## config.mk

```make
export PLATFORM = ihp-sg13g2
export DESIGN_NAME = mem_port_arbiter
export DESIGN_NICKNAME = d
export VERILOG_FILES = /design/src/rtl/mem_port_arbiter.sv
export SDC_FILE = /design/constraint.sdc
export NUM_CORES = 1
export LEC_CHECK = 0
export BUFFER_PORTS_ARGS = -buffer_cell sg13g2_buf_2
export CAP_MARGIN = 25
export CORE_MARGIN = 20
export CORE_UTILIZATION = 40
export CTS_BUF_LIST = sg13g2_buf_4 sg13g2_buf_8
export CTS_CLUSTER_SIZE = 4
export DETAILED_ROUTE_END_ITERATION = 10
export PLACE_DENSITY = 0.67
export SLEW_MARGIN = 20
export SYNTH_ARGS = -nofsm -noshare
export SYNTH_HDL_FRONTEND = slang
export SYNTH_SLANG_ARGS = --single-unit
```

## constraint.sdc

```tcl
create_clock -name clk_i -period 1.7 [get_ports clk_i]
set_input_delay 0.17 -clock clk_i [delete_from_list [all_inputs] [get_ports clk_i]]
set_output_delay 0.17 -clock clk_i [all_outputs]
set_load 0.02 [all_outputs]
```

## src/rtl/mem_port_arbiter.sv

```systemverilog
// mem_port_arbiter
// Shares one single-port unified memory between the IF fetch port and the
// MEM-stage load/store port. Only one transaction is in flight at a time.
// Each transaction is arbitrated in IDLE, then the latched command is
// presented in REQ, and the response is awaited in RSP.
//
// Parameters
//   STARVE_LIM : consecutive LSU wins allowed while a fetch is pending
//   TIMEOUT    : RSP cycles before the transaction is aborted (0 = never)
//   CNT_W      : timeout counter width, TIMEOUT < 2**CNT_W
//
// Ports
//   clk_i, rst_i                       clock, synchronous active-high reset
//   if_req_i, if_addr_i                fetch request and address
//   if_gnt_o, if_rvalid_o, if_rdata_o  fetch grant, response pulse, data
//   ls_req_i, ls_we_i, ls_be_i,
//   ls_addr_i, ls_wdata_i              load/store request and command
//   ls_gnt_o, ls_rvalid_o, ls_rdata_o  load/store grant, response pulse, data
//   mem_req_o, mem_we_o, mem_be_o,
//   mem_addr_o, mem_wdata_o            memory command
//   mem_gnt_i                          memory accepted the command
//   mem_rvalid_i, mem_rdata_i          memory response (reads and writes)
//   busy_o                             memory port occupied (state != IDLE)
//   err_o                              timeout abort, one-cycle pulse
module mem_port_arbiter #(
  parameter int STARVE_LIM = 4,
  parameter int TIMEOUT    = 255,
  parameter int CNT_W      = 8
) (
  input  logic        clk_i,
  input  logic        rst_i,
  input  logic        if_req_i,
  input  logic [31:0] if_addr_i,
  output logic        if_gnt_o,
  output logic        if_rvalid_o,
  output logic [31:0] if_rdata_o,
  input  logic        ls_req_i,
  input  logic        ls_we_i,
  input  logic [3:0]  ls_be_i,
  input  logic [31:0] ls_addr_i,
  input  logic [31:0] ls_wdata_i,
  output logic        ls_gnt_o,
  output logic        ls_rvalid_o,
  output logic [31:0] ls_rdata_o,
  output logic        mem_req_o,
  output logic        mem_we_o,
  output logic [3:0]  mem_be_o,
  output logic [31:0] mem_addr_o,
  output logic [31:0] mem_wdata_o,
  input  logic        mem_gnt_i,
  input  logic        mem_rvalid_i,
  input  logic [31:0] mem_rdata_i,
  output logic        busy_o,
  output logic        err_o
);

  localparam logic [1:0] S_IDLE = 2'd0;
  localparam logic [1:0] S_REQ  = 2'd1;
  localparam logic [1:0] S_RSP  = 2'd2;

  localparam int SC_W = (STARVE_LIM < 1) ? 1 : $clog2(STARVE_LIM + 1);
  localparam logic [SC_W-1:0]  STARVE_MAX = SC_W'(STARVE_LIM);
  localparam logic [CNT_W-1:0] TMO_LAST   = CNT_W'((TIMEOUT > 0) ? TIMEOUT - 1 : 0);
  localparam logic [31:0]      NOP_INSN   = 32'h0000_0013;

  logic [1:0]       r_state;
  logic             r_owner_ls;
  logic [SC_W-1:0]  r_starve_cnt;
  logic [CNT_W-1:0] r_tmo_cnt;
  logic             r_we;
  logic [3:0]       r_be;
  logic [31:0]      r_addr;
  logic [31:0]      r_wdata;
  logic             r_if_rvalid;
  logic             r_ls_rvalid;
  logic [31:0]      r_if_rdata;
  logic [31:0]      r_ls_rdata;
  logic             r_err;

  logic w_idle;
  logic w_starved;
  logic w_ls_win;
  logic w_if_win;
  logic w_timeout;

  // Arbitration happens only in IDLE. The LSU normally has priority, but once
  // it has won STARVE_LIM times in a row over a waiting fetch, IF gets the
  // next grant so instruction fetch cannot be starved indefinitely.
  assign w_idle    = (r_state == S_IDLE);
  assign w_starved = if_req_i && (r_starve_cnt == STARVE_MAX);
  assign w_ls_win  = w_idle && ls_req_i && !w_starved;
  assign w_if_win  = w_idle && if_req_i && !w_ls_win;
  assign w_timeout = (TIMEOUT != 0) && (r_tmo_cnt == TMO_LAST);

  // Main transaction FSM with the latched command fields. A fetch is always a
  // full-word read, so it latches we=0 and all byte enables. The timeout
  // counter restarts on every entry into RSP.
  always_ff @(posedge clk_i) begin
    if (rst_i) begin
      r_state    <= S_IDLE;
      r_owner_ls <= 1'b0;
      r_tmo_cnt  <= '0;
      r_we       <= 1'b0;
      r_be       <= 4'h0;
      r_addr     <= 32'h0;
      r_wdata    <= 32'h0;
    end else begin
      case (r_state)
        S_IDLE: begin
          if (w_ls_win) begin
            r_owner_ls <= 1'b1;
            r_we       <= ls_we_i;
            r_be       <= ls_be_i;
            r_addr     <= ls_addr_i;
            r_wdata    <= ls_wdata_i;
            r_state    <= S_REQ;
          end else if (w_if_win) begin
            r_owner_ls <= 1'b0;
            r_we       <= 1'b0;
            r_be       <= 4'hF;
            r_addr     <= if_addr_i;
            r_wdata    <= 32'h0;
            r_state    <= S_REQ;
          end
        end
        S_REQ: begin
          if (mem_gnt_i) begin
            r_state   <= S_RSP;
            r_tmo_cnt <= '0;
          end
        end
        S_RSP: begin
          if (mem_rvalid_i || w_timeout) begin
            r_state <= S_IDLE;
          end else begin
            r_tmo_cnt <= r_tmo_cnt + CNT_W'(1);
          end
        end
        default: r_state <= S_IDLE;
      endcase
    end
  end

  // Count consecutive LSU wins over a waiting fetch. Any IDLE cycle without a
  // fetch request, or a fetch win, clears the count. Busy cycles leave it alone.
  always_ff @(posedge clk_i) begin
    if (rst_i) begin
      r_starve_cnt <= '0;
    end else if (w_idle) begin
      if (!if_req_i || w_if_win) begin
        r_starve_cnt <= '0;
      end else if (w_ls_win && (r_starve_cnt != STARVE_MAX)) begin
        r_starve_cnt <= r_starve_cnt + SC_W'(1);
      end
    end
  end

  // Response path. Only the owner's rvalid may pulse, and each rdata register
  // holds its value until that requester's next response. On a timeout the
  // fetch side gets a NOP so the pipeline can carry on, and the LSU gets zero.
  always_ff @(posedge clk_i) begin
    r_if_rvalid <= 1'b0;
    r_ls_rvalid <= 1'b0;
    r_err       <= 1'b0;
    if (rst_i) begin
      r_if_rdata <= 32'h0;
      r_ls_rdata <= 32'h0;
    end else if (r_state == S_RSP) begin
      if (mem_rvalid_i) begin
        if (r_owner_ls) begin
          r_ls_rvalid <= 1'b1;
          r_ls_rdata  <= mem_rdata_i;
        end else begin
          r_if_rvalid <= 1'b1;
          r_if_rdata  <= mem_rdata_i;
        end
      end else if (w_timeout) begin
        r_err <= 1'b1;
        if (r_owner_ls) begin
          r_ls_rvalid <= 1'b1;
          r_ls_rdata  <= 32'h0;
        end else begin
          r_if_rvalid <= 1'b1;
          r_if_rdata  <= NOP_INSN;
        end
      end
    end
  end

  assign if_gnt_o    = w_if_win;
  assign ls_gnt_o    = w_ls_win;
  assign if_rvalid_o = r_if_rvalid;
  assign if_rdata_o  = r_if_rdata;
  assign ls_rvalid_o = r_ls_rvalid;
  assign ls_rdata_o  = r_ls_rdata;
  assign mem_req_o   = (r_state == S_REQ);
  assign mem_we_o    = r_we;
  assign mem_be_o    = r_be;
  assign mem_addr_o  = r_addr;
  assign mem_wdata_o = r_wdata;
  assign busy_o      = !w_idle;
  assign err_o       = r_err;

endmodule

```

==> metrics.cfg, run 1 <==
[status]
outcome = finished, violations left
failed_checks = max-fanout violations

[synthesis]
synth_top_area_frac = 0.601
syn_area_per_cell_um2 = 17.7
synth_ff_type = dfrbpq_1
synth_comb_area_leader = simple AND/OR/NAND/NOR gates
ys_types = 31
yosys-top-cells-area = dfrbpq_1 (60%), nor2_1 (6.6%), o21ai_1 (5.7%), nand3_1 (4.8%), mux2_1 (4.7%)
yosysTopAreaCell = dfrbpq_1
yosys.area_share.xor_xnor = 0.00119
synthMuxAreaShare = 0.0475
seq_area_frac_synth = 0.601
synth-simple-area-share = 0.166
synth_compound_area_frac = 0.104
syn_area_um2 = 12200
netlist_instances = 691
yosys_warnings = 1
ys_ff_latch = 150

[hold_path]
hold-path-cell-count = 3
min_from = mem_rdata_i[25]
hold_end = if_rdata_o[25]$_SDFFE_PP0P_
hold_path.class = input port to register

[power]
comb_power_share = 0.090
pwr-share-seq = 0.555
switchingPower_w = 0.00162
power.density_nw_per_um2 = 529
p_int_w = 0.00745
total_power_w = 0.00908
peakVddDrop_mv = 7.91
p_leak_nw = 871
clockPowerShare = 0.355
swShare = 0.179

[finish]
nFillCells = 1650
final_cells = 1207
drive_gt1_frac = 0.282
syn_to_final_growth_pct = 40.4
num_antenna_cells = 0
final_nets = 1338
layout_common_cells = buf_2 (281), dfrbpq_1 (150), tiehi (150), nor2_1 (111), inv_1 (92)
final_util = 0.579
final_common_cell = buf_2

[critical_path]
r2r_slack_ps = 250
crit_arrival_ps = 1330
critPathKind = register to primary output
reg2reg_from = r_tmo_cnt[4]$_SDFFE_PP0P_
cp.required_ps = 1530
r2r.worst_path.cells = 6
reg2reg_to = if_rdata_o[22]$_SDFFE_PP0P_
cp-end-kind = primary output
startpoint_type = register
cp-startpoint = r_state[0]$_SDFFE_PP0P_
worstPathMaxFanout = 7

[global_route]
grt_pass1_vias = 6269
grt_pass1_wl_mm = 44.6
grt.total_usage = 0.0867
gr-total-overflow = 0
antenna_found_initial = 0
grt_max_degree = 17

[detailed_routing]
drt-pass1-iter-count = 4
drc = 0
wl_per_cell_um = 25.1
drt-metal2-wl_mm = 16.4
metal3_length_mm = 12.9
num_vias = 6044
dr_wl_metal4_mm = 1.04
drt_iter0_drc = 234
antenna_left = 0
postRouteWirelength_mm = 30.3
avgViaCountPerCell = 5.01

[sta]
fmax_ghz = 0.667
finalCriticalPeriod_ps = 1500
worstMarginPinSlew_ps = 427
maxSlewHeadroom = 0.830
hold_viol = 0
fanout_violations = 1
drv_slew = 0
finalClockSkew_ps = 4.29
worst_hold_slack_ps = 41.1
setup-tns-final_ps = 0
finalCritPeriodShare = 0.882
finalSetupViolCount = 0
grt_setup_unrepaired = false

[clock_network]
numCtsBuffers = 49
clk_latency_ps = 300
post_cts.repair.setup_buffers = 0
cts_root_buffer = buf_8
clock_sinks = 150
htreeDepth = 5
path_clk_slew_ps = 20
cts_tree = built
post_cts_resized = 0
clock_path_buffers = 3
hold_buffers = 0

[die]
die_w_um = 215
die_h_um = 215
coreArea_um2 = 29600
rows = 45
nWellTaps = 0
io_pins = 279
dieArea_um2 = 46200
start_util = 0.413

[place]
place.gp.congestion = 0.554
dp_cells = 1148
port-buffer-count = 278
dp.final_hpwl_mm = 24.9

[run]
cap_viol_max_count = 0

registers in the layout, summed over array words and instances (netlist names):
name and count:
if_rdata_o 32, ls_rdata_o 32, mem_addr_o 32, mem_wdata_o 32
r_tmo_cnt 8, mem_be_o 4, r_starve_cnt 3, r_state 2
err_o 1, if_rvalid_o 1, ls_rvalid_o 1, mem_we_o 1
r_owner_ls 1
power groups by stage:
stage	Combinational, W	Sequential [W]	Clock, W
floorplan	0.000386	0.00515	0
global placement	0.000810	0.00507	0
detailed placement	0.000816	0.00508	0
CTS	0.000819	0.00504	0.00328
global route	0.000901	0.00505	0.00345
finish	0.000819	0.00504	0.00322
routing by layer:
| layer | share of wire | track usage |
|---|---|---|
| Metal4 | 0.034 | 0.00203 |
| Metal3 | 0.42 | 0.131 |
| Metal2 | 0.54 | 0.224 |
| Metal5 | 0 | 0 |
synth_stat cells, drive strengths merged (2+ instances only):
library cell  instances
nor3                 38
nand2                11
nor2                112
o21ai                77
mux2                 32
nand2b                3
and2                  3
dfrbpq              150
a21oi                 9
a221oi                8
a22oi                35
nand4                 4
nor4                  2
nor2b                 3
inv                  83
buf                  52
nand3                65
cell families (layout without fill, tap and decap cells):
group,Yosys count,in the layout
simple gates,243,243
flops,150,150
buf+inv,135,502
compound gates,129,129
mux,32,32
other cells,1,150
xor+xnor,1,1
worst max path at each step:
stage                                   to  slack (ps)
6_report                          if_gnt_o         200
5_1_grt        if_rdata_o[30]$_SDFFE_PP0P_          50
4_1_cts                           if_gnt_o         170
2_1_floorplan  ls_rdata_o[10]$_SDFFE_PP0P_         550
3_3_place_gp   if_rdata_o[30]$_SDFFE_PP0P_         280
3_5_place_dp   if_rdata_o[30]$_SDFFE_PP0P_         240
stage by stage:
stage / cell area [um2] / worst slack (ps)
after floorplan: 13300 / 549
after global placement: 16000 / 283
after global routing: 17200 / 52.5
after detailed placement: 16000 / 240
after CTS: 17200 / 168
final: 17200 / 200
layout make-up:
type | instances | area (um2) | share of cell area
clock buffers | 49 | 1160 | 0.0673
tie cells | 150 | 1090 | 0.0634
clock inverters | 10 | 54.4 | 0.00317
flip-flops and latches | 150 | 7350 | 0.428
repair buffers | 360 | 3160 | 0.184
inverters | 83 | 454 | 0.0264
multi-input cells | 405 | 3910 | 0.228
critical path, stage by stage (launching register included):
cell and delay [ps]:
dfrbpq_1 190, nor2_1 170, nand2_1 280, buf_1 190, nor2_1 80, buf_2 110
Power figures use the tool's default switching activity.
==> run 2: changes to the inputs <==
--- a/config.mk
+++ b/config.mk
@@ -7,12 +7,14 @@
 export LEC_CHECK = 0
 export BUFFER_PORTS_ARGS = -buffer_cell sg13g2_buf_2
 export CAP_MARGIN = 25
+export CELL_PAD_IN_SITES_DETAIL_PLACEMENT = 1
+export CELL_PAD_IN_SITES_GLOBAL_PLACEMENT = 2
 export CORE_MARGIN = 20
-export CORE_UTILIZATION = 40
+export CORE_UTILIZATION = 32
 export CTS_BUF_LIST = sg13g2_buf_4 sg13g2_buf_8
 export CTS_CLUSTER_SIZE = 4
 export DETAILED_ROUTE_END_ITERATION = 10
-export PLACE_DENSITY = 0.67
+export PLACE_DENSITY_LB_ADDON = 0.1
 export SLEW_MARGIN = 20
 export SYNTH_ARGS = -nofsm -noshare
 export SYNTH_HDL_FRONTEND = slang
==> metrics.cfg, run 2 (synthesis gave the netlist of run 1 again) <==
[finish]
syn_to_final_growth_pct = 40.1
drive_gt1_frac = 0.290
multiInputGateArea_um2 = 3910
num_antenna_cells = 0
seq_area_um2 = 7350
nFillCells = 2657
final_common_cell = buf_2
final_nets = 1333
layout_common_cells = buf_2 (288), dfrbpq_1 (150), tiehi (150), nor2_1 (110), inv_1 (92)

[die]
io_pins = 279
rows = 51
dieArea_um2 = 55500
nWellTaps = 0
die_h_um = 236
coreArea_um2 = 37600
die_w_um = 236
start_util = 0.326

[sta]
worstMarginPinSlew_ps = 374
worst_hold_slack_ps = 39.5
hold_viol = 0
finalCriticalPeriod_ps = 1500
fanout_violations = 1
setup-tns-final_ps = 0
grt_setup_unrepaired = false
maxSlewHeadroom = 0.851
fmax_ghz = 0.666
finalSetupViolCount = 0
finalClockSkew_ps = 5.68
drv_slew = 0
final.setup.worst_slack_ps = 199
finalCritPeriodShare = 0.883

[detailed_routing]
wl_per_cell_um = 28.1
avgViaCountPerCell = 4.97
antenna_left = 0
num_vias = 5976
drt_iter0_drc = 205
drc = 0
drt-metal2-wl_mm = 17.3
dr_wl_metal4_um = 102
postRouteWirelength_mm = 33.8
metal3_length_mm = 16.4
drt-pass1-iter-count = 4

[critical_path]
crit_arrival_ps = 1680
cp-end-kind = register
startpoint_type = register
critPathKind = register to register
cp.required_ps = 1880
r2r.worst_path.cells = 7
worstPathMaxFanout = 8

[place]
port-buffer-count = 278
place.gp.congestion = 0.574
dp.final_hpwl_mm = 27.6
pre_cts_slack_ps = 166

[hold_path]
hold_path.class = input port to register
hold-path-cell-count = 3

[clock_network]
htreeDepth = 5
clock_path_buffers = 3
clk_latency_ps = 300
cts_root_buffer = buf_8
numCtsBuffers = 49
clock_sinks = 150
path_clk_slew_ps = 30
cts_tree = built

[global_route]
grt_pass1_vias = 6682
grt_pass1_wl_mm = 49.4
grt_max_degree = 17
gr-total-overflow = 0
grt.total_usage = 0.0797
antenna_found_initial = 0

[power]
clockPowerShare = 0.357
p_int_w = 0.00746
swShare = 0.184
peakVddDrop_mv = 10.6
p_leak_nw = 1260
switchingPower_w = 0.00168
comb_power_share = 0.091
power.density_nw_per_um2 = 533
total_power_w = 0.00914
pwr-share-seq = 0.552

[status]
failed_checks = max-fanout violations
outcome = finished, violations left

[run]
cap_viol_max_count = 0

[run 2: cell types whose count changed in the layout (fill, tap and decap cells not counted)]
cell    delta
buf_1     -12
buf_2      +7
buf_4      +1
buf_8      -1
nor2_1     -1
nor2_2     +1
[run 2: through the flow]
stage,util,instances,area (um2)
floorplan,-,840,13300
global placement,0.424,1143,15900
detailed placement,0.424,1143,15900
CTS,0.456,1202,17100
global route,0.456,1202,17100
finish,0.456,1202,17100
[run 2: worst paths after layout]
path | start | to | slack [ps]
max | r_tmo_cnt[4]$_SDFFE_PP0P_ | ls_rdata_o[23]$_SDFFE_PP0P_ | 200
min | mem_rdata_i[12] | if_rdata_o[12]$_SDFFE_PP0P_ | 40
max reg2reg | r_tmo_cnt[4]$_SDFFE_PP0P_ | ls_rdata_o[23]$_SDFFE_PP0P_ | 200
min reg2reg | if_rdata_o[10]$_SDFFE_PP0P_ | if_rdata_o[10]$_SDFFE_PP0P_ | 300
[run 2: timing repair]
action,4_1_cts,5_1_grt
setup buffers,0,0
resized for setup,0,1
endpoints found under the setup margin,0,1
hold buffers,0,0
endpoints found under the hold margin,0,0
[run 2: worst max-delay path: stages (launching register included)]
cell	delay (ps)
dfrbpq_1	210
nand4_1	210
nor4_2	240
nor2_2	100
o21ai_1	150
buf_1	160
buf_1	210
o21ai_1	90
[run 2: power by group through the flow]
stage	registers (W)	logic (W)	clock network, W
3_3_place_gp	0.00508	0.000838	0
3_5_place_dp	0.00508	0.000839	0
5_1_grt	0.00505	0.000926	0.00351
6_report	0.00504	0.000836	0.00326
2_1_floorplan	0.00515	0.000386	0
4_1_cts	0.00504	0.000844	0.00334
[run 2: layout make-up]
type                    count  share of cell area
flip-flops and latches    150               0.429
multi-input cells         405               0.228
repair buffers            355               0.183
clock buffers              49              0.0674
tie cells                 150              0.0635
inverters                  83              0.0265
clock inverters            10             0.00318
[run 2: routing by layer]
metal   vias to the layer above  part of all wire  GRT usage
Metal5                        -                 0          0
Metal2                     2654              0.51      0.184
Metal3                       16              0.49      0.140
Metal1                     3306                 -          -
Metal4                        0            0.0030          0
==> run 3: changes to the inputs <==
--- a/config.mk
+++ b/config.mk
@@ -10,7 +10,7 @@
 export CELL_PAD_IN_SITES_DETAIL_PLACEMENT = 1
 export CELL_PAD_IN_SITES_GLOBAL_PLACEMENT = 2
 export CORE_MARGIN = 20
-export CORE_UTILIZATION = 32
+export CORE_UTILIZATION = 35
 export CTS_BUF_LIST = sg13g2_buf_4 sg13g2_buf_8
 export CTS_CLUSTER_SIZE = 4
 export DETAILED_ROUTE_END_ITERATION = 10
==> constraint.sdc (replaced) <==
create_clock -name clk_i -period 1.95 [get_ports clk_i]
set_input_delay 0.195 -clock clk_i [delete_from_list [all_inputs] [get_ports clk_i]]
set_output_delay 0.195 -clock clk_i [all_outputs]
set_load 0.02 [all_outputs]
==> metrics.cfg, run 3 (synthesis gave the netlist of run 1 again) <==
[die]
start_util = 0.361
io_pins = 279
die_h_um = 227
nWellTaps = 0
dieArea_um2 = 51500
coreArea_um2 = 33900
die_w_um = 227
rows = 48

[critical_path]
worstPathMaxFanout = 8
r2r_slack_ps = 400
cp-end-kind = register
reg2reg_from = r_tmo_cnt[4]$_SDFFE_PP0P_
path_cells = nand4_1 > nor4_2 > nor2_2 > o21ai_1 > buf_1 > buf_1 > o21ai_1
critPathBufInv = 2
crit_slowest_cell = nor4_2
startpoint_type = register
r2r.worst_path.cells = 7
slowest_delay_ps = 240
cp-startpoint = r_tmo_cnt[4]$_SDFFE_PP0P_
critical-path-top-delay-family = simple AND/OR/NAND/NOR gates
path_depth = 7
crit_arrival_ps = 1730
cp.required_ps = 2130
critPathKind = register to register

[detailed_routing]
num_vias = 6040
wl_per_cell_um = 27.9
drt-metal2-wl_mm = 17.7
avgViaCountPerCell = 5.04
drt-pass1-iter-count = 6
dr_wl_metal4_um = 274
antenna_left = 0
metal3_length_mm = 15.5
postRouteWirelength_mm = 33.4
drc = 0
drt_iter0_drc = 191

[sta]
finalClockSkew_ps = 6.58
setup-tns-final_ps = 0
hold_viol = 0
grt_setup_unrepaired = false
worstMarginPinSlew_ps = 405
fmax_ghz = 0.644
fanout_violations = 1
finalSetupViolCount = 0
finalCritPeriodShare = 0.796
maxSlewHeadroom = 0.838
drv_slew = 0
finalCriticalPeriod_ps = 1550

[global_route]
grt_pass1_vias = 6713
gr-total-overflow = 0
antenna_found_initial = 0
grt_pass1_wl_mm = 49.3
grt.total_usage = 0.0854
grt_max_degree = 17

[finish]
final_nets = 1330
final_common_cell = buf_2
design_area_um2 = 17100
num_antenna_cells = 0
syn_to_final_growth_pct = 39.8
final_cells = 1199
drive_gt1_frac = 0.282
layout_common_cells = buf_2 (280), dfrbpq_1 (150), tiehi (150), nor2_1 (111), inv_1 (92)
nFillCells = 2372

[clock_network]
clock_sinks = 150
clock_path_buffers = 3
cts_root_buffer = buf_8
numCtsBuffers = 49
post_cts.repair.setup_buffers = 0
path_clk_slew_ps = 30
post_cts_resized = 0
clk_latency_ps = 300
htreeDepth = 5
cts_tree = built
hold_buffers = 0

[place]
place.gp.congestion = 0.585
dp_cells = 1140
dp.final_hpwl_mm = 27.2
dpl-instance-area_um2 = 15900
port-buffer-count = 278

[hold_path]
hold_path.class = input port to register
min_from = mem_rdata_i[19]
hold-path-cell-count = 3

[power]
power.density_nw_per_um2 = 465
peakVddDrop_mv = 6.33
p_leak_nw = 1030

[run]
cap_viol_max_count = 0

[status]
outcome = finished, violations left
failed_checks = max-fanout violations

## run 3: worst min-delay path, stage by stage
cell	delay, ps
buf_2	60
nand3_1	40
o21ai_1	40
## run 3: final timing paths
| check | end |
|---|---|
| setup reg to reg | ls_rdata_o[30]$_SDFFE_PP0P_ |
| hold reg to reg | if_rdata_o[6]$_SDFFE_PP0P_ |
| setup / recovery | ls_rdata_o[30]$_SDFFE_PP0P_ |
| hold / removal | if_rdata_o[19]$_SDFFE_PP0P_ |
## run 3: final cells by class
type	count	area, um2	share of cell area
Sequential cell	150	7350	0.430
Inverter	83	454	0.0265
Multi-Input combinational cell	405	3910	0.228
Timing Repair Buffer	352	3100	0.181
Clock inverter	10	54.4	0.00318
Tie cell	150	1090	0.0637
Clock buffer	49	1160	0.0676
## run 3: power by group
group,total [W],switching [W],internal (W)
registers,0.00439,0.0000466,0.00434
logic,0.000726,0.000428,0.000297
clock network,0.00283,0.000980,0.00185
total,0.00795,0.00145,0.00649
## run 3: per-layer routing
layer / track usage / vias to the layer above / share of wire
Metal1: - / 3295 / -
Metal2: 0.207 / 2713 / 0.53
Metal3: 0.142 / 32 / 0.46
Metal4: 0 / 0 / 0.0082
Metal5: 0 / - / 0
## run 3: per-stage QoR
stage	total power, W	util	hold WS [ps]	worst slack, ps
after floorplan	0.00483	-	271	799
after CTS	0.00800	0.505	46.4	368
final	0.00795	0.505	67.2	397
after global routing	0.00823	0.505	35.9	233
after global placement	0.00514	0.469	288	446
after detailed placement	0.00515	0.469	290	393
